The PDK used here is ASAP7 with modified .lib files: the timing, capacitance and power values were changed, while the .lef, .gds and wire RC files are unchanged. All results below are for the modified .lib, and differ from what the original PDK gives.

### src/rtl/gelato_issue_scheduler.sv
// gelato_issue_scheduler: per-cycle warp issue scheduler.
// Tracks in-flight destination registers per warp in small scoreboard tables,
// blocks RAW/WAW hazards, picks a hazard-free warp round-robin and drives a
// single registered issue slot with a valid/ready handshake.
module gelato_issue_scheduler #(
  parameter int WARP_NUM = 4,
  parameter int SB_SIZE  = 4,
  parameter int REG_W    = 5,
  localparam int WID     = $clog2(WARP_NUM)
) (
  input  logic                      clk,
  input  logic                      rst_n,
  input  logic                      rdy,
  input  logic [WARP_NUM-1:0]       inst_valid,
  input  logic [WARP_NUM*REG_W-1:0] inst_rs1,
  input  logic [WARP_NUM*REG_W-1:0] inst_rs2,
  input  logic [WARP_NUM*REG_W-1:0] inst_rd,
  output logic [WARP_NUM-1:0]       inst_ready,
  output logic                      issue_valid,
  input  logic                      issue_ready,
  output logic [WID-1:0]            issue_warp,
  output logic [REG_W-1:0]          issue_rs1,
  output logic [REG_W-1:0]          issue_rs2,
  output logic [REG_W-1:0]          issue_rd,
  input  logic                      wb_valid,
  input  logic [WID-1:0]            wb_warp,
  input  logic [REG_W-1:0]          wb_rd,
  output logic [WARP_NUM-1:0]       sb_full
);

  // Scoreboard: a zero entry is free, a nonzero entry is a dirty register.
  logic [REG_W-1:0] sb [WARP_NUM][SB_SIZE];

  logic [REG_W-1:0] rs1_w [WARP_NUM];
  logic [REG_W-1:0] rs2_w [WARP_NUM];
  logic [REG_W-1:0] rd_w  [WARP_NUM];

  logic [WARP_NUM-1:0] elig;
  logic                slot_free;
  logic                grant;
  logic [WID-1:0]      grant_warp;
  logic [REG_W-1:0]    grant_rd;
  logic [SB_SIZE-1:0]  alloc_oh;
  logic [WID-1:0]      ptr;

  // Unpack the per-warp register fields.
  for (genvar w = 0; w < WARP_NUM; w++) begin : g_unpack
    assign rs1_w[w] = inst_rs1[w*REG_W +: REG_W];
    assign rs2_w[w] = inst_rs2[w*REG_W +: REG_W];
    assign rd_w[w]  = inst_rd[w*REG_W +: REG_W];
  end

  assign slot_free = !issue_valid || issue_ready;
  assign grant_rd  = rd_w[grant_warp];

  // Hazard check and table-full flags against the registered tables only.
  always_comb begin
    // NOTE: every always_comb output gets a default first so no path leaves it unassigned (no latch).
    elig    = '0;
    sb_full = '0;
    for (int w = 0; w < WARP_NUM; w++) begin
      logic hit;
      logic full;
      hit  = 1'b0;
      full = 1'b1;
      for (int e = 0; e < SB_SIZE; e++) begin
        if (sb[w][e] == '0) begin
          full = 1'b0;
        end else if (sb[w][e] == rs1_w[w] || sb[w][e] == rs2_w[w] ||
                     sb[w][e] == rd_w[w]) begin
          hit = 1'b1;
        end
      end
      sb_full[w] = full;
      elig[w]    = inst_valid[w] && !hit && (rd_w[w] == '0 || !full);
    end
  end

  // Round-robin pick: first eligible warp at or above the pointer, with wrap.
  always_comb begin
    grant      = 1'b0;
    grant_warp = '0;
    inst_ready = '0;
    if (rst_n && rdy && slot_free) begin
      for (int i = 0; i < WARP_NUM; i++) begin
        if (!grant && elig[ptr + WID'(i)]) begin
          grant      = 1'b1;
          grant_warp = ptr + WID'(i);
        end
      end
    end
    if (grant) inst_ready[grant_warp] = 1'b1;
  end

  // Lowest-index free entry of the granted warp's table.
  always_comb begin
    logic found;
    found    = 1'b0;
    alloc_oh = '0;
    for (int e = 0; e < SB_SIZE; e++) begin
      if (!found && sb[grant_warp][e] == '0) begin
        found       = 1'b1;
        alloc_oh[e] = 1'b1;
      end
    end
  end

  // Scoreboard update: writeback clears a matching entry, grant allocates a free one.
  // An allocation always targets an entry that is zero now, and a writeback only
  // clears a nonzero one, so the two never collide on the same entry.
  always_ff @(posedge clk or negedge rst_n) begin
    if (!rst_n) begin
      // NOTE: the tables are reset explicitly because a stale dirty entry would block a warp forever.
      for (int w = 0; w < WARP_NUM; w++) begin
        for (int e = 0; e < SB_SIZE; e++) begin
          sb[w][e] <= '0;
        end
      end
    end else begin
      for (int w = 0; w < WARP_NUM; w++) begin
        for (int e = 0; e < SB_SIZE; e++) begin
          if (wb_valid && wb_rd != '0 && WID'(w) == wb_warp && sb[w][e] == wb_rd) begin
            sb[w][e] <= '0;
          end else if (grant && grant_rd != '0 && WID'(w) == grant_warp && alloc_oh[e]) begin
            sb[w][e] <= grant_rd;
          end
        end
      end
    end
  end

  // Issue slot: load on grant, drain on accept, hold under backpressure.
  always_ff @(posedge clk or negedge rst_n) begin
    if (!rst_n) begin
      issue_valid <= 1'b0;
      issue_warp  <= '0;
      issue_rs1   <= '0;
      issue_rs2   <= '0;
      issue_rd    <= '0;
    end else if (grant) begin
      // NOTE: sequential state uses non-blocking assignments so all registers update from pre-edge values.
      issue_valid <= 1'b1;
      issue_warp  <= grant_warp;
      issue_rs1   <= rs1_w[grant_warp];
      issue_rs2   <= rs2_w[grant_warp];
      issue_rd    <= grant_rd;
    end else if (issue_valid && issue_ready) begin
      issue_valid <= 1'b0;
    end
  end

  // Round-robin pointer moves just past the granted warp.
  always_ff @(posedge clk or negedge rst_n) begin
    if (!rst_n) begin
      ptr <= '0;
    end else if (grant) begin
      ptr <= grant_warp + WID'(1);
    end
  end

endmodule

### config.mk
export PLATFORM = asap7
export DESIGN_NAME = gelato_issue_scheduler
export DESIGN_NICKNAME = d
export VERILOG_FILES = /design/src/rtl/gelato_issue_scheduler.sv
export SDC_FILE = /design/constraint.sdc
export NUM_CORES = 1
export LEC_CHECK = 0
export BUFFER_PORTS_ARGS = -buffer_cell BUFx2_ASAP7_75t_R
export CAP_MARGIN = 20
export CORE_MARGIN = 1.5
export CORE_UTILIZATION = 49
export CORNER = TC
export CTS_CLUSTER_SIZE = 14
export DETAILED_ROUTE_END_ITERATION = 8
export PLACE_DENSITY_LB_ADDON = 0.12
export SETUP_SLACK_MARGIN = 15.0
export SYNTH_ARGS = -nofsm -noshare
export SYNTH_HDL_FRONTEND = slang
export SYNTH_SLANG_ARGS = --single-unit
export TC_NLDM_LIB_FILES = /design/modified/asap7sc7p5t_AO_RVT_TT_nldm_211120.lib /design/modified/asap7sc7p5t_INVBUF_RVT_TT_nldm_220122.lib /design/modified/asap7sc7p5t_OA_RVT_TT_nldm_211120.lib /design/modified/asap7sc7p5t_SIMPLE_RVT_TT_nldm_211120.lib /design/modified/asap7sc7p5t_SEQ_RVT_TT_nldm_220123.lib
### constraint.sdc
# times in ps, capacitances in fF
create_clock -name clk -period 555 [get_ports clk]
set_input_delay 55.5 -clock clk [delete_from_list [all_inputs] [get_ports clk]]
set_output_delay 55.5 -clock clk [all_outputs]
set_load 3 [all_outputs]
### asap7_excerpts/config.mk
# Some lines of asap7/config.mk
# A value set with ?= is a default, which the design's own settings replace.
export DONT_USE_CELLS          = *x1p*_ASAP7* *xp*_ASAP7*
export DONT_USE_CELLS          += SDF* ICG*
export MIN_ROUTING_LAYER       ?= M2
export MIN_CLK_ROUTING_LAYER   ?= M4
export MAX_ROUTING_LAYER       ?= M7
### asap7_excerpts/tech.lef
# Some lines of asap7/lef/asap7_tech_1x_201209.lef
LAYER M2
  TYPE ROUTING ;
  DIRECTION HORIZONTAL ;
  WIDTH 0.018 ;
  PITCH 0.045 0.036 ;
END M2
LAYER M3
  TYPE ROUTING ;
  DIRECTION VERTICAL ;
  PITCH 0.036 ;
  WIDTH 0.018 ;
END M3
LAYER M4
  TYPE ROUTING ;
  DIRECTION HORIZONTAL ;
  PITCH 0.048 ;
  WIDTH 0.024 ;
END M4
LAYER M5
  TYPE ROUTING ;
  DIRECTION VERTICAL ;
  PITCH 0.048 ;
  WIDTH 0.024 ;
END M5
LAYER M6
  TYPE ROUTING ;
  DIRECTION HORIZONTAL ;
  PITCH 0.064 ;
  WIDTH 0.032 ;
END M6
LAYER M7
  TYPE ROUTING ;
  DIRECTION VERTICAL ;
  PITCH 0.064 ;
  WIDTH 0.032 ;
  TYPE ROUTING ;
  DIRECTION VERTICAL ;
END M7
# Some lines of asap7/lef/asap7sc7p5t_28_R_1x_220121a.lef
SITE asap7sc7p5t
  CLASS CORE ;
  SIZE 0.054 BY 0.270 ;
END asap7sc7p5t
### asap7_excerpts/setRC.tcl
# Some lines of asap7/setRC.tcl
# Resistance in kohm and capacitance in fF, per um of wire. Final timing uses extracted values instead.
set_layer_rc -layer M2 -resistance 4.62311E-02 -capacitance 1.84542E-01
set_layer_rc -layer M3 -resistance 3.63251E-02 -capacitance 1.53955E-01
set_layer_rc -layer M4 -resistance 2.03083E-02 -capacitance 1.89434E-01
set_layer_rc -layer M5 -resistance 1.93005E-02 -capacitance 1.71593E-01
set_layer_rc -layer M6 -resistance 1.18619E-02 -capacitance 1.76146E-01
set_layer_rc -layer M7 -resistance 1.25311E-02 -capacitance 1.47030E-01
set_wire_rc -signal -resistance 3.23151E-02 -capacitance 1.73323E-01
set_wire_rc -clock -resistance 5.13971E-02 -capacitance 1.44549E-01
### asap7_excerpts/modified/cells.lib
/* Modified .lib (not the original ASAP7 values) */
/* An excerpt, not the whole library; the values are the modified ones that the flow read. It holds,
   for a selection of cell families, the type with the most total area after synthesis (run 1). Some
   cells of the worst setup path after synthesis (run 1) are included. Delay tables are given for
   some arcs of that path, cut to the rows and columns near its slews and loads. Of an arc's
   conditions, only those that set its delay on the path are kept. The other tables are samples, cut
   to their first index points. All files have the units and conditions of the first. Other cells,
   attributes and tables are omitted. */
/* /design/modified/asap7sc7p5t_AO_RVT_TT_nldm_211120.lib (modified) */
library (asap7sc7p5t_AO_RVT_TT_nldm_211120) {
  delay_model : table_lookup;
  capacitive_load_unit (1,ff);
  leakage_power_unit : "1pW";
  time_unit : "1ps";
  voltage_unit : "1V";
  nom_voltage : 0.7;
  lu_table_template (delay_template_7x7_x1) {
    variable_1 : input_net_transition;
    variable_2 : total_output_net_capacitance;
  }
  power_lut_template (power_template_7x7_x1) {
    variable_1 : input_transition_time;
    variable_2 : total_output_net_capacitance;
  }
  cell (AO32x1_ASAP7_75t_R) {
    area : 0.11664;
    leakage_power () {
      value : 71.3688;
    }
    pin (Y) {
      direction : output;
      function : "(A1 * A2 * A3) + (B1 * B2)";
      max_capacitance : 46.08;
      internal_power () {
        related_pin : "B2";
        when : "(!A1 * !A2 * !A3 * B1)";
        rise_power (power_template_7x7_x1) {
          index_1 ("5, 10");
          index_2 ("0.72, 1.44, 2.88");
          values ( \
            "0.0883504, 0.0915547, 0.0948563", \
            "0.0861797, 0.0893471, 0.0927321" \
          );
        }
      }
    }
    pin (A1) {
      direction : input;
      capacitance : 0.547615;
    }
    pin (A2) {
      direction : input;
      capacitance : 0.45439;
    }
    pin (A3) {
      direction : input;
      capacitance : 0.507206;
    }
    pin (B1) {
      direction : input;
      capacitance : 0.482926;
    }
    pin (B2) {
      direction : input;
      capacitance : 0.437235;
    }
  }
  cell (AO32x2_ASAP7_75t_R) {
    area : 0.13122;
    pin (Y) {
      direction : output;
      function : "(A1 * A2 * A3) + (B1 * B2)";
      max_capacitance : 92.16;
      timing () {
        related_pin : "B1";
        timing_sense : positive_unate;
        timing_type : combinational;
        when : "(A1 * A2 * !A3 * B2)";
        cell_rise (delay_template_7x7_x1) {
          index_1 ("10, 20, 40");
          index_2 ("1.44, 2.88");
          values ( \
            "29.2213, 33.4665", \
            "32.2481, 36.5946", \
            "38.3185, 42.6545" \
          );
        }
      }
    }
    pin (A1) {
      direction : input;
      capacitance : 0.554155;
    }
    pin (A2) {
      direction : input;
      capacitance : 0.454155;
    }
    pin (A3) {
      direction : input;
      capacitance : 0.505755;
    }
    pin (B1) {
      direction : input;
      capacitance : 0.484466;
    }
    pin (B2) {
      direction : input;
      capacitance : 0.437465;
    }
  }
}
/* /design/modified/asap7sc7p5t_INVBUF_RVT_TT_nldm_220122.lib (modified) */
library (asap7sc7p5t_INVBUF_RVT_TT_nldm_211120) {
  lu_table_template (delay_template_7x7_x1) {
    variable_1 : input_net_transition;
    variable_2 : total_output_net_capacitance;
  }
  cell (BUFx2_ASAP7_75t_R) {
    area : 0.0729;
    leakage_power () {
      value : 68.213;
    }
    pin (Y) {
      direction : output;
      function : "A";
      max_capacitance : 92.16;
    }
    pin (A) {
      direction : input;
      capacitance : 0.65182;
    }
  }
  cell (BUFx6f_ASAP7_75t_R) {
    area : 0.1458;
    pin (Y) {
      direction : output;
      function : "A";
      max_capacitance : 184.32;
      timing () {
        related_pin : "A";
        timing_sense : positive_unate;
        timing_type : combinational;
        cell_fall (delay_template_7x7_x1) {
          index_1 ("10, 20");
          index_2 ("5.76, 11.52");
          values ( \
            "14.7528, 17.5407", \
            "17.3744, 20.1626" \
          );
        }
      }
    }
    pin (A) {
      direction : input;
      capacitance : 1.4675;
    }
  }
  cell (INVx1_ASAP7_75t_R) {
    area : 0.04374;
    leakage_power () {
      value : 25.5794;
    }
    pin (Y) {
      direction : output;
      function : "!A";
      max_capacitance : 46.08;
      timing () {
        related_pin : "A";
        timing_sense : negative_unate;
        timing_type : combinational;
        cell_rise (delay_template_7x7_x1) {
          index_1 ("5, 10");
          index_2 ("0.72, 1.44");
          values ( \
            "4.3515, 6.19999", \
            "5.4806, 7.31802" \
          );
        }
      }
    }
    pin (A) {
      direction : input;
      capacitance : 0.613729;
    }
  }
}
/* /design/modified/asap7sc7p5t_OA_RVT_TT_nldm_211120.lib (modified) */
library (asap7sc7p5t_OA_RVT_TT_nldm_211120) {
  lu_table_template (delay_template_7x7_x1) {
    variable_1 : input_net_transition;
    variable_2 : total_output_net_capacitance;
  }
  cell (OA21x2_ASAP7_75t_R) {
    area : 0.10206;
    leakage_power () {
      value : 85.3546;
    }
    pin (Y) {
      direction : output;
      function : "(A1 * B) + (A2 * B)";
      max_capacitance : 92.16;
    }
    pin (A1) {
      direction : input;
      capacitance : 0.538043;
    }
    pin (A2) {
      direction : input;
      capacitance : 0.567344;
    }
    pin (B) {
      direction : input;
      capacitance : 0.555474;
    }
  }
  cell (OAI21x1_ASAP7_75t_R) {
    area : 0.11664;
    pin (Y) {
      direction : output;
      function : "(!A1 * !A2) + (!B)";
      max_capacitance : 46.08;
      timing () {
        related_pin : "A1";
        timing_sense : negative_unate;
        timing_type : combinational;
        cell_fall (delay_template_7x7_x1) {
          index_1 ("5, 10, 20");
          index_2 ("0.72, 1.44");
          values ( \
            "4.74049, 6.0674", \
            "5.44493, 6.78875", \
            "6.48594, 8.05839" \
          );
        }
      }
    }
    pin (A1) {
      direction : input;
      capacitance : 1.07903;
    }
    pin (A2) {
      direction : input;
      capacitance : 0.923922;
    }
    pin (B) {
      direction : input;
      capacitance : 1.21317;
    }
  }
}
/* /design/modified/asap7sc7p5t_SIMPLE_RVT_TT_nldm_211120.lib (modified) */
library (asap7sc7p5t_SIMPLE_RVT_TT_nldm_211120) {
  lu_table_template (delay_template_7x7_x1) {
    variable_1 : input_net_transition;
    variable_2 : total_output_net_capacitance;
  }
  power_lut_template (power_template_7x7_x1) {
    variable_1 : input_transition_time;
    variable_2 : total_output_net_capacitance;
  }
  cell (AND2x2_ASAP7_75t_R) {
    area : 0.08748;
    leakage_power () {
      value : 97.3609;
    }
    pin (Y) {
      direction : output;
      function : "(A * B)";
      max_capacitance : 92.16;
    }
    pin (A) {
      direction : input;
      capacitance : 0.463993;
    }
    pin (B) {
      direction : input;
      capacitance : 0.505269;
    }
  }
  cell (AND5x1_ASAP7_75t_R) {
    area : 0.11664;
    pin (Y) {
      direction : output;
      function : "(A * B * C * D * E)";
      max_capacitance : 368.64;
      timing () {
        related_pin : "C";
        timing_sense : positive_unate;
        timing_type : combinational;
        cell_rise (delay_template_7x7_x1) {
          index_1 ("20, 40, 80, 160");
          index_2 ("5.76, 11.52, 23.04");
          values ( \
            "52.7775, 72.7828, 111.6", \
            "55.8422, 75.8662, 114.689", \
            "61.1515, 81.3224, 120.19", \
            "68.8592, 89.2168, 128.347" \
          );
        }
      }
    }
    pin (A) {
      direction : input;
      capacitance : 0.494836;
    }
    pin (B) {
      direction : input;
      capacitance : 0.448956;
    }
    pin (C) {
      direction : input;
      capacitance : 0.448065;
    }
    pin (D) {
      direction : input;
      capacitance : 0.449446;
    }
    pin (E) {
      direction : input;
      capacitance : 0.484823;
    }
  }
  cell (NAND2x1_ASAP7_75t_R) {
    area : 0.08748;
    leakage_power () {
      value : 51.0919;
    }
    pin (Y) {
      direction : output;
      function : "(!A) + (!B)";
      max_capacitance : 46.08;
      timing () {
        related_pin : "A";
        timing_sense : negative_unate;
        timing_type : combinational;
        cell_rise (delay_template_7x7_x1) {
          index_1 ("5, 10");
          index_2 ("0.72, 1.44, 2.88");
          values ( \
            "6.33003, 8.13819, 11.6649", \
            "7.37642, 9.24394, 12.7589" \
          );
        }
      }
    }
    pin (A) {
      direction : input;
      capacitance : 1.19812;
    }
    pin (B) {
      direction : input;
      capacitance : 1.1983;
    }
  }
  cell (NOR2x1_ASAP7_75t_R) {
    area : 0.08748;
    leakage_power () {
      value : 46.7758;
    }
    pin (Y) {
      direction : output;
      function : "(!A * !B)";
      max_capacitance : 46.08;
      timing () {
        related_pin : "B";
        timing_sense : negative_unate;
        timing_type : combinational;
        cell_rise (delay_template_7x7_x1) {
          index_1 ("20, 40, 80");
          index_2 ("0.72, 1.44, 2.88");
          values ( \
            "12.8918, 16.6165, 22.7042", \
            "16.4594, 21.4346, 29.2536", \
            "20.8953, 27.6759, 38.1158" \
          );
        }
      }
    }
    pin (A) {
      direction : input;
      capacitance : 0.931265;
    }
    pin (B) {
      direction : input;
      capacitance : 0.945977;
    }
  }
  cell (OR4x1_ASAP7_75t_R) {
    area : 0.10206;
    pin (Y) {
      direction : output;
      function : "(A) + (B) + (C) + (D)";
      max_capacitance : 46.08;
      timing () {
        related_pin : "A";
        timing_sense : positive_unate;
        timing_type : combinational;
        cell_rise (delay_template_7x7_x1) {
          index_1 ("10, 20, 40");
          index_2 ("1.44, 2.88, 5.76");
          values ( \
            "16.0535, 21.1825, 31.2342", \
            "18.6202, 23.7559, 33.8346", \
            "22.0739, 27.3023, 37.4011" \
          );
        }
      }
    }
    pin (A) {
      direction : input;
      capacitance : 0.548481;
    }
    pin (B) {
      direction : input;
      capacitance : 0.507707;
    }
    pin (C) {
      direction : input;
      capacitance : 0.503955;
    }
    pin (D) {
      direction : input;
      capacitance : 0.521853;
    }
  }
  cell (OR5x1_ASAP7_75t_R) {
    area : 0.11664;
    leakage_power () {
      value : 62.9941;
    }
    pin (Y) {
      direction : output;
      function : "(A) + (B) + (C) + (D) + (E)";
      max_capacitance : 46.08;
    }
    pin (A) {
      direction : input;
      capacitance : 0.475328;
    }
    pin (B) {
      direction : input;
      capacitance : 0.432094;
    }
    pin (C) {
      direction : input;
      capacitance : 0.430566;
    }
    pin (D) {
      direction : input;
      capacitance : 0.431145;
    }
    pin (E) {
      direction : input;
      capacitance : 0.465468;
    }
  }
  cell (TIEHIx1_ASAP7_75t_R) {
    area : 0.04374;
    leakage_power () {
      value : 0.508563;
    }
    pin (H) {
      direction : output;
      function : "1";
    }
  }
  cell (XNOR2x2_ASAP7_75t_R) {
    area : 0.16038;
    leakage_power () {
      value : 127.73;
    }
    pin (Y) {
      direction : output;
      function : "(A * B) + (!A * !B)";
      max_capacitance : 92.16;
      timing () {
        related_pin : "A";
        timing_sense : positive_unate;
        timing_type : combinational;
        when : "B";
        cell_rise (delay_template_7x7_x1) {
          index_1 ("5, 10, 20");
          index_2 ("1.44, 2.88");
          values ( \
            "14.3002, 16.7136", \
            "15.0542, 17.4673", \
            "16.5223, 18.9274" \
          );
        }
      }
      internal_power () {
        related_pin : "B";
        when : "!A";
        rise_power (power_template_7x7_x1) {
          index_1 ("5, 10");
          index_2 ("1.44, 2.88");
          values ( \
            "0.450516, 0.457727", \
            "0.446873, 0.453785" \
          );
        }
      }
    }
    pin (A) {
      direction : input;
      capacitance : 0.924022;
    }
    pin (B) {
      direction : input;
      capacitance : 0.893331;
    }
  }
}
/* /design/modified/asap7sc7p5t_SEQ_RVT_TT_nldm_220123.lib (modified) */
library (asap7sc7p5t_SEQ_RVT_TT_nldm_220123) {
  lu_table_template (delay_template_7x7) {
    variable_1 : input_net_transition;
    variable_2 : total_output_net_capacitance;
  }
  power_lut_template (passive_power_template_7x1) {
    variable_1 : input_transition_time;
  }
  cell (DFFASRHQNx1_ASAP7_75t_R) {
    area : 0.37908;
    leakage_power () {
      value : 167.362;
    }
    pin (QN) {
      direction : output;
      function : "IQN";
      max_capacitance : 46.08;
      timing () {
        related_pin : "CLK";
        timing_sense : non_unate;
        timing_type : rising_edge;
        cell_rise (delay_template_7x7) {
          index_1 ("5, 10");
          index_2 ("1.44, 2.88, 5.76");
          values ( \
            "60.4257, 69.5517, 84.6463", \
            "62.2693, 71.4015, 86.4971" \
          );
        }
      }
    }
    pin (CLK) {
      direction : input;
      capacitance : 0.55085;
      internal_power () {
        when : "(!D * !RESETN * !SETN * !QN)";
        rise_power (passive_power_template_7x1) {
          index_1 ("5, 10, 20");
          values ( \
            "0.245653, 0.242979, 0.23849" \
          );
        }
      }
    }
    pin (D) {
      direction : input;
      capacitance : 0.668398;
    }
    pin (RESETN) {
      direction : input;
      capacitance : 0.88035;
    }
    pin (SETN) {
      direction : input;
      capacitance : 1.28455;
    }
    ff (IQN,IQNN) {
      clear : "!SETN";
      clocked_on : "CLK";
      next_state : "!D";
      preset : "!RESETN";
    }
  }
}
The following results are with the modified .lib, not the original.
Use of the excerpt's cells after synthesis (run 1):

Instances and area
* XNOR2x2: count 260, area of all instances 41.699 µm²
* DFFASRHQNx1: count 100, area of all instances 37.908 µm²
* AO32x1: count 48, area of all instances 5.599 µm²
* OR5x1: count 41, area of all instances 4.782 µm²
* INVx1: count 93, area of all instances 4.068 µm²
* AND2x2: count 44, area of all instances 3.849 µm²
* OA21x2: count 30, area of all instances 3.062 µm²
* AND5x1: count 24, area of all instances 2.799 µm²
* NOR2x1: count 29, area of all instances 2.537 µm²
* OR4x1: count 23, area of all instances 2.347 µm²
* BUFx2: count 31, area of all instances 2.260 µm²
* NAND2x1: count 21, area of all instances 1.837 µm²
* BUFx6f: count 6, area of all instances 0.875 µm²
* OAI21x1: count 5, area of all instances 0.583 µm²
* AO32x2: count 1, area of all instances 0.131 µm²
* TIEHIx1: count 1, area of all instances 0.044 µm²
* types not in the excerpt (26): count 222, area of all instances 29.597 µm²
* all cells: count 979, area of all instances 143.978 µm²

Worst setup path after synthesis (run 1), arc by arc:

Ideal clock, no wire load.

* path type: reg2reg
* clock arrival at the launching flip-flop: 0.0 ps

Arcs
* DFFASRHQNx1: arc CLK->QN, edges rise->rise, input transition 0.0 ps, fanout 6, output load 4.90 fF, arc delay 78.3 ps
* AND5x1: arc C->Y, edges rise->rise, input transition 60.0 ps, fanout 3, output load 2.46 fF, arc delay 47.0 ps
* OR4x1: arc A->Y, edges rise->rise, input transition 27.3 ps, fanout 2, output load 1.69 fF, arc delay 20.8 ps
* OAI21x1: arc A1->Y, edges rise->fall, input transition 16.3 ps, fanout 1, output load 0.52 fF, arc delay 5.7 ps
* OR4x1: arc D->Y, edges fall->fall, input transition 5.7 ps, fanout 4, output load 3.39 fF, arc delay 43.5 ps
* NOR2x1: arc B->Y, edges fall->rise, input transition 28.1 ps, fanout 1, output load 0.48 fF, arc delay 13.0 ps
* AO32x2: arc B1->Y, edges rise->rise, input transition 15.1 ps, fanout 3, output load 2.51 fF, arc delay 34.0 ps
* AOI211x1: arc A2->Y, edges rise->fall, input transition 20.2 ps, fanout 10, output load 7.93 fF, arc delay 59.8 ps
* AO222x2: arc B1->Y, edges fall->fall, input transition 105.7 ps, fanout 9, output load 4.49 fF, arc delay 70.3 ps
* OR5x1: arc C->Y, edges fall->fall, input transition 27.1 ps, fanout 1, output load 1.47 fF, arc delay 45.9 ps
* BUFx6f: arc A->Y, edges fall->fall, input transition 19.3 ps, fanout 8, output load 8.69 fF, arc delay 18.6 ps
* BUFx6f: arc A->Y, edges fall->fall, input transition 10.8 ps, fanout 10, output load 8.35 fF, arc delay 16.2 ps
* AO32x1: arc A1->Y, edges fall->fall, input transition 10.5 ps, fanout 1, output load 0.66 fF, arc delay 27.2 ps

* data arrival time: 480.3 ps
* data required time: 545.7 ps
* setup slack: 65.5 ps

The following results are with the modified .lib, not the original.
==> summary.txt, run 1 <==
Critical path
  – Crit-path max FO: 27
  – Worst setup path category: reg2reg
  – Req. time, crit path: around 600 ps
  – Critical Path AT: ~570 ps
  – R2r worst-path depth: 12
  – CP Capture Type: register
  – Worst Setup Start Kind: register
  – R2r setup slk: ~32 ps

Yosys
  – Asr flop ratio synth: 1.000
  – Average footprint of a synthesized cell: around 0.15 um^2
  – Warnings, synthesis: 1
  – Largest family of logic cells by synthesized area: XOR/XNOR gates
  – Sequential cell area fraction in the yosys report: 0.2633
  – Mapped Area: ~140 um^2
  – Xor and xnor area share after synthesis: 0.3565
  – Synth Flop Type: DFFASRHQNx1
  – Gate Count Post-Synth: just under 1000
  – Post-synthesis simple-gate area fraction: 0.1679
  – Post-synthesis adder-cell area fraction: 0
  – Register bit total from synthesis: 100
  – Synth unique cells: 42
  – Compound-Gate Fraction of Synth Area: 0.1612

Placement
  – PortBufs: between 100 and 150
  – Place WS: 52.68 ps
  – GPL Wtd Cong: about 0.6
  – DPL Wire Length: 2927 um

STA
  – Setup ws final: 32.11 ps
  – Final TNS setup: 0 ps
  – RSZ-0062 raised after global routing: no
  – Final period utilization: 0.9421
  – Fmax: 1.912 GHz
  – Min Clock Period, post-route: 522.9 ps
  – Clk_skew: ~6.7 ps
  – Final setup viols: 0
  – Slew margin rel.: -0.06747
  – Least-Margin Pin Slew: around 340 ps
  – Pins Over Slew Limit: 21
  – Final Hold Fails: 0

Clock tree
  – Root Driver: BUFx4
  – H-tree levels: 3
  – CTS tree: done
  – Clock tree buffer depth: 2
  – Clock Sinks: 100
  – CTS Buf Count: 9
  – Clk slew on worst S/H paths: ~31 ps
  – Worst skew pair latency: about 54 ps
  – Post-CTS Setup Bufs: 0

Floorplanning
  – Io pins: 102
  – Die Ht: slightly above 20 um
  – Die area: between 400 and 500 um^2
  – Die Wd: 20.14 um
  – Row Count: 63
  – Initial core utilization: 0.4945
  – Core ar.: slightly below 300 um^2

Global route
  – GRT Residual Overflow: 0
  – Vias in the first global route: around 9400
  – Largest net degree at the start of global routing: 96
  – GRT Util Overall: 0.1191
  – First-pass GRT wire length: ~6000 um

Route
  – 1st-iter DRT viols: 170
  – Total vias in the final route: ~11000
  – Drt pass-1 iters: 4
  – M4 wire len: about 460 um
  – M3 Routed Length: roughly 2000 um
  – Avg WL per Cell: between 3 and 4 um
  – Final WL: slightly above 4000 um
  – Post-DRT Antenna Nets: 0
  – Vias/cell: a little over 8
  – Wl on M2: between 1500 and 2000 um
  – DRC: 0

Job
  – Max cap viols: 0

Outcome
  – Violated checks: slew limit
  – Status: finished, violations left

Power and ir drop
  – Psw: 0.7656 mW
  – Combinational fraction of design power: 0.673
  – Peak supply drop: 3.523 mV
  – Clock power share: 0.075
  – P_leak: 63.98 nW
  – Register share of total power: 0.251
  – Int Power: between 0.9 and 1 mW
  – Pwr per Cell Area: ~11000 mW/mm^2
  – Sw frac: 0.4462

Final layout
  – Fin util: 0.5586
  – Nets@finish: roughly 1300
  – Synthesis-to-finish area growth: 12.97%
  – Ant. Diodes: 0
  – Share of cells above drive strength 1: 0.4996

Hold path
  – Hold Path Class: in2async
## power groups by stage
stage	Clock (mW)	Sequential, mW	Combinational (mW)
floorplan	0	0.459	0.905
global placement	0	0.436	1.14
detailed placement	0	0.437	1.15
CTS	0.131	0.431	1.15
global route	0.136	0.439	1.20
finish	0.129	0.431	1.16
## cell usage after synthesis (8+ instances only)
library cell | instances | share of area
AND2x2 | 44 | 0.027
AND3x1 | 24 | 0.015
AND4x1 | 8 | 0.0057
AND5x1 | 24 | 0.019
AO21x1 | 41 | 0.025
AO222x2 | 12 | 0.015
AO22x1 | 8 | 0.0073
AO31x2 | 8 | 0.013
AO32x1 | 48 | 0.039
AOI211x1 | 8 | 0.0097
BUFx2 | 31 | 0.016
DFFASRHQNx1 | 100 | 0.26
INVx1 | 93 | 0.028
NAND2x1 | 21 | 0.013
NOR2x1 | 29 | 0.018
OA21x2 | 30 | 0.021
OR3x1 | 22 | 0.013
OR4x1 | 23 | 0.016
OR5x1 | 41 | 0.033
XNOR2x2 | 260 | 0.29
XOR2x2 | 60 | 0.067
## kinds of logic (layout without fill, tap and decap cells)
family,Yosys count,count (layout)
buffers and inverters,131,262
XOR/XNOR,320,320
AO/OA/AOI/OAI,183,183
other,1,100
AND/OR/NAND/NOR,244,244
flip-flops,100,100
## sequential cells by signal, indices dropped and copies added (netlist names)
register / cells
issue_rd: 5
ptr: 2
issue_warp: 2
issue_rs1: 5
issue_valid: 1
issue_rs2: 5
sb: 80
## cells in the final DEF, fill, tap and decap left out, types with 3 or more instances in the layout
cell type,Yosys,routed
AOI21x1,3,3
BUFx3,0,49
AO222x2,12,12
OA21x2,30,30
OR3x1,22,22
OR5x1,41,41
AO32x1,48,48
BUFx2,31,103
OAI21x1,5,5
BUFx4,0,9
OA221x2,3,3
AND3x1,24,24
AO211x2,4,4
DFFASRHQNx1,100,100
AND2x2,44,44
AO22x1,8,8
AO21x1,41,40
XNOR2x2,260,260
AO31x2,8,8
AOI211x1,8,8
NOR2x1,29,29
OR4x1,23,23
TIEHIx1,1,100
XOR2x2,60,60
OR2x2,3,3
AND5x1,24,24
INVx1,93,95
AND4x1,8,8
OA211x2,3,3
NAND2x1,21,21
## metrics by stage
step	power, mW	hold WS, ps	area [um^2]	cells
2_1_floorplan	1.364	32.86	148.3	1078
3_3_place_gp	1.577	45.66	160.5	1316
3_5_place_dp	1.584	45.49	160.5	1316
4_1_cts	1.712	1.524	162.6	1334
5_1_grt	1.775	6.429	162.7	1335
6_report	1.716	9.822	162.7	1335
## final timing paths
kind,startpoint,end
max,sb[75],sb[62]
min,rst_n,sb[54]
max reg2reg,sb[75],sb[62]
min reg2reg,issue_valid,issue_valid
max in group asynchronous,rst_n,sb[44]
min in group clk,issue_ready,issue_valid
## what timing repair did
item	in CTS	in global routing
hold buffers	2	1
gates resized for setup	0	0
hold endpoints to repair	5	1
## routing by layer
layer	part of all wire	GRT usage
M4	0.11	0.02603
M5	0.020	0.01867
M3	0.49	0.2454
M2	0.38	0.2875
M6	0	0
M7	0	0
## final cells by class
type	count	area, um^2
clock inverters	5	0.4082
repair buffers	153	11.94
fillers	1615	128.5
flip-flops and latches	100	37.91
multi-input cells	747	98.72
well taps	126	3.674
tie cells	100	4.374
clock buffers	11	1.560
inverters	93	4.068
## worst max-delay path: stages, from the launching register on
cell         delay, ps
DFFASRHQNx1         94
AND5x1              49
OR4x1               17
OR3x1               15
AND5x2              38
AO211x2             30
OA21x2              29
NOR2x2              36
AND2x2              28
AO222x2             44
OR5x1               45
BUFx3               25
AO32x1              43
Power figures use the tool's default switching activity.
==> inputs of run 2 (changes only) <==
==> constraint.sdc (replaced) <==
# times in ps, capacitances in fF
create_clock -name clk -period 650 [get_ports clk]
set_input_delay 65 -clock clk [delete_from_list [all_inputs] [get_ports clk]]
set_output_delay 65 -clock clk [all_outputs]
set_load 3 [all_outputs]
The following results are with the modified .lib, not the original.
==> summary.txt, run 2 (synthesis gave the netlist of run 1 again) <==
Global route
  – GRT Residual Overflow: 0 (unchanged)
  – First-pass GRT wire length: 5892 um (-0.19%)
  – Vias in the first global route: 9456 (+0.54%)
  – GRT Util Overall: 0.1188 (-0.0003245)
  – Largest net degree at the start of global routing: 101 (+5.2%)

STA
  – Hold_ws: 10.38 ps (+0.5553 ps)
  – Pins Over Slew Limit: 0 (-100%)
  – Least-Margin Pin Slew: 224.5 ps (-117.0 ps)
  – Final Hold Fails: 0 (unchanged)
  – Final TNS setup: 0 ps (unchanged)
  – Final setup viols: 0 (unchanged)
  – Final period utilization: 0.8790 (-0.06314)
  – Fmax: 1.750 GHz (-8.5%)
  – RSZ-0062 raised after global routing: no
  – Clk_skew: 6.172 ps (-0.5505 ps)
  – Min Clock Period, post-route: 571.4 ps (+48.46 ps)
  – Slew margin rel.: 0.2983 (+0.3658)
  – Setup ws final: 78.65 ps (+46.54 ps)

Critical path
  – CP Capture Type: register
  – Worst Setup Start Kind: register
  – Crit-path max FO: 27 (unchanged)
  – Worst setup path category: reg2reg
  – Req. time, crit path: 698 ps (+97 ps)
  – Critical Path AT: 619 ps (+50 ps)

Route
  – Avg WL per Cell: 3.170 um (+2.9%)
  – DRC: 0 (unchanged)
  – Vias/cell: 8.337 (+2.9%)
  – Drt pass-1 iters: 4 (unchanged)
  – Total vias in the final route: 10760 (-0.46%)
  – Post-DRT Antenna Nets: 0 (unchanged)
  – 1st-iter DRT viols: 260 (+53%)
  – Final WL: 4092 um (-0.46%)

Power and ir drop
  – Pwr per Cell Area: 8972 mW/mm^2 (-15%)
  – Overall Power: 1.428 mW (-17%)
  – P_leak: 60.80 nW (-5.0%)
  – Peak supply drop: 2.835 mV (-20%)

Final layout
  – Finished Layout Cells: 1291 (-3.3%)
  – Cell area after layout: 159.1 um^2 (-2.2%)
  – Synthesis-to-finish area growth: 10.51%
  – Largest register FFs: 80 (unchanged)
  – # fillers: 1621 (+0.37%)
  – Most common cell after layout, fill and taps aside: XNOR2x2
  – Top reg by flops: sb
  – Nets@finish: 1236 (-3.4%)
  – Commonest non-fill, non-tap cells in the layout: XNOR2x2 (260), BUFx2 (100), DFFASRHQNx1 (100), TIEHIx1 (100), INVx1 (93)
  – Ant. Diodes: 0 (unchanged)
  – Share of cells above drive strength 1: 0.4824 (-0.01718)
  – Fin util: 0.5464 (-0.01217)

Floorplanning
  – Die area: 405.7 um^2 (unchanged)
  – Die Ht: 20.14 um (unchanged)
  – Core ar.: 291.2 um^2 (unchanged)
  – Die Wd: 20.14 um (unchanged)
  – Initial core utilization: 0.4945 (unchanged)
  – Io pins: 102 (unchanged)
  – Row Count: 63 (unchanged)

Clock tree
  – CTS Buf Count: 9 (unchanged)
  – Clock Sinks: 100 (unchanged)
  – CTS tree: done
  – Hold buffers post-CTS: 0 (-2)
  – Clock tree buffer depth: 2 (unchanged)
  – Root Driver: BUFx4
  – Post-CTS Setup Bufs: 0 (unchanged)
  – Post-CTS sizing: 0 (unchanged)
  – H-tree levels: 3 (unchanged)
  – Worst skew pair latency: 55 ps (about the same)
  – Clk slew on worst S/H paths: 27 ps (-3 ps)

Hold path
  – Hold Path Class: in2reg

Placement
  – Place WS: 99.99 ps (+47.31 ps)
  – GPL Wtd Cong: 0.6051 (+1.8%)
  – Placed cells: 1275 (-3.1%)
  – PortBufs: 101 (unchanged)
  – Placed instance area: 156.9 um^2 (-2.2%)
  – DPL Wire Length: 2874 um (-1.8%)

Outcome
  – Status: complete, no violations

Job
  – Max cap viols: 0 (unchanged)
run 2: cell types whose count changed in the layout (fill, tap and decap cells not counted), sizes merged:
cell	change
BUF	-44
CKINVDC	+2
INV	-2
run 2: area by class of cell:
class | instances | area (um^2) | share of cell area
well taps | 126 | 3.674 | 0.02309
inverters | 93 | 4.068 | 0.02557
flip-flops and latches | 100 | 37.91 | 0.2382
multi-input cells | 747 | 98.72 | 0.6205
clock inverters | 5 | 0.9623 | 0.006048
repair buffers | 109 | 8.136 | 0.05113
tie cells | 100 | 4.374 | 0.02749
clock buffers | 11 | 1.268 | 0.007972
run 2: worst paths after layout:
| kind | startpoint | to | slack (ps) | depth (start not counted) |
|---|---|---|---|---|
| hold / removal | issue_ready | issue_valid | 10 | 2 |
| min in group asynchronous | rst_n | sb[42] | 28 | 2 |
| max in group asynchronous | rst_n | sb[69] | 555 | 2 |
| setup / recovery | sb[54] | sb[63] | 79 | 12 |
| setup reg to reg | sb[54] | sb[63] | 79 | 12 |
| hold reg to reg | issue_valid | issue_valid | 61 | 1 |
run 2: where the power goes:
group / leakage (nW) / internal (mW) / switching, mW / total (mW)
logic: 49.5 / 0.489 / 0.415 / 0.904
registers: 10.1 / 0.261 / 0.154 / 0.415
clock network: 1.16 / 0.0294 / 0.0791 / 0.108
total: 60.8 / 0.780 / 0.648 / 1.43
run 2: critical path, stage by stage (launching register included):
cell,delay [ps]
DFFASRHQNx1,95
AND5x1,53
OR4x1,24
OA221x2,14
AND4x1,40
AOI211x1,26
AO221x1,41
AO21x1,27
AO21x1,54
AO222x2,58
OR5x1,45
BUFx3,28
AO32x1,41
run 2: routing by layer:
metal	routed length [um]	vias up	GRT usage
M2	1532	6135	0.2840
M6	0	0	0
M7	0	-	0
M1	-	3745	-
M3	1982	788	0.2408
M5	104	2	0.02519
M4	472	93	0.02783
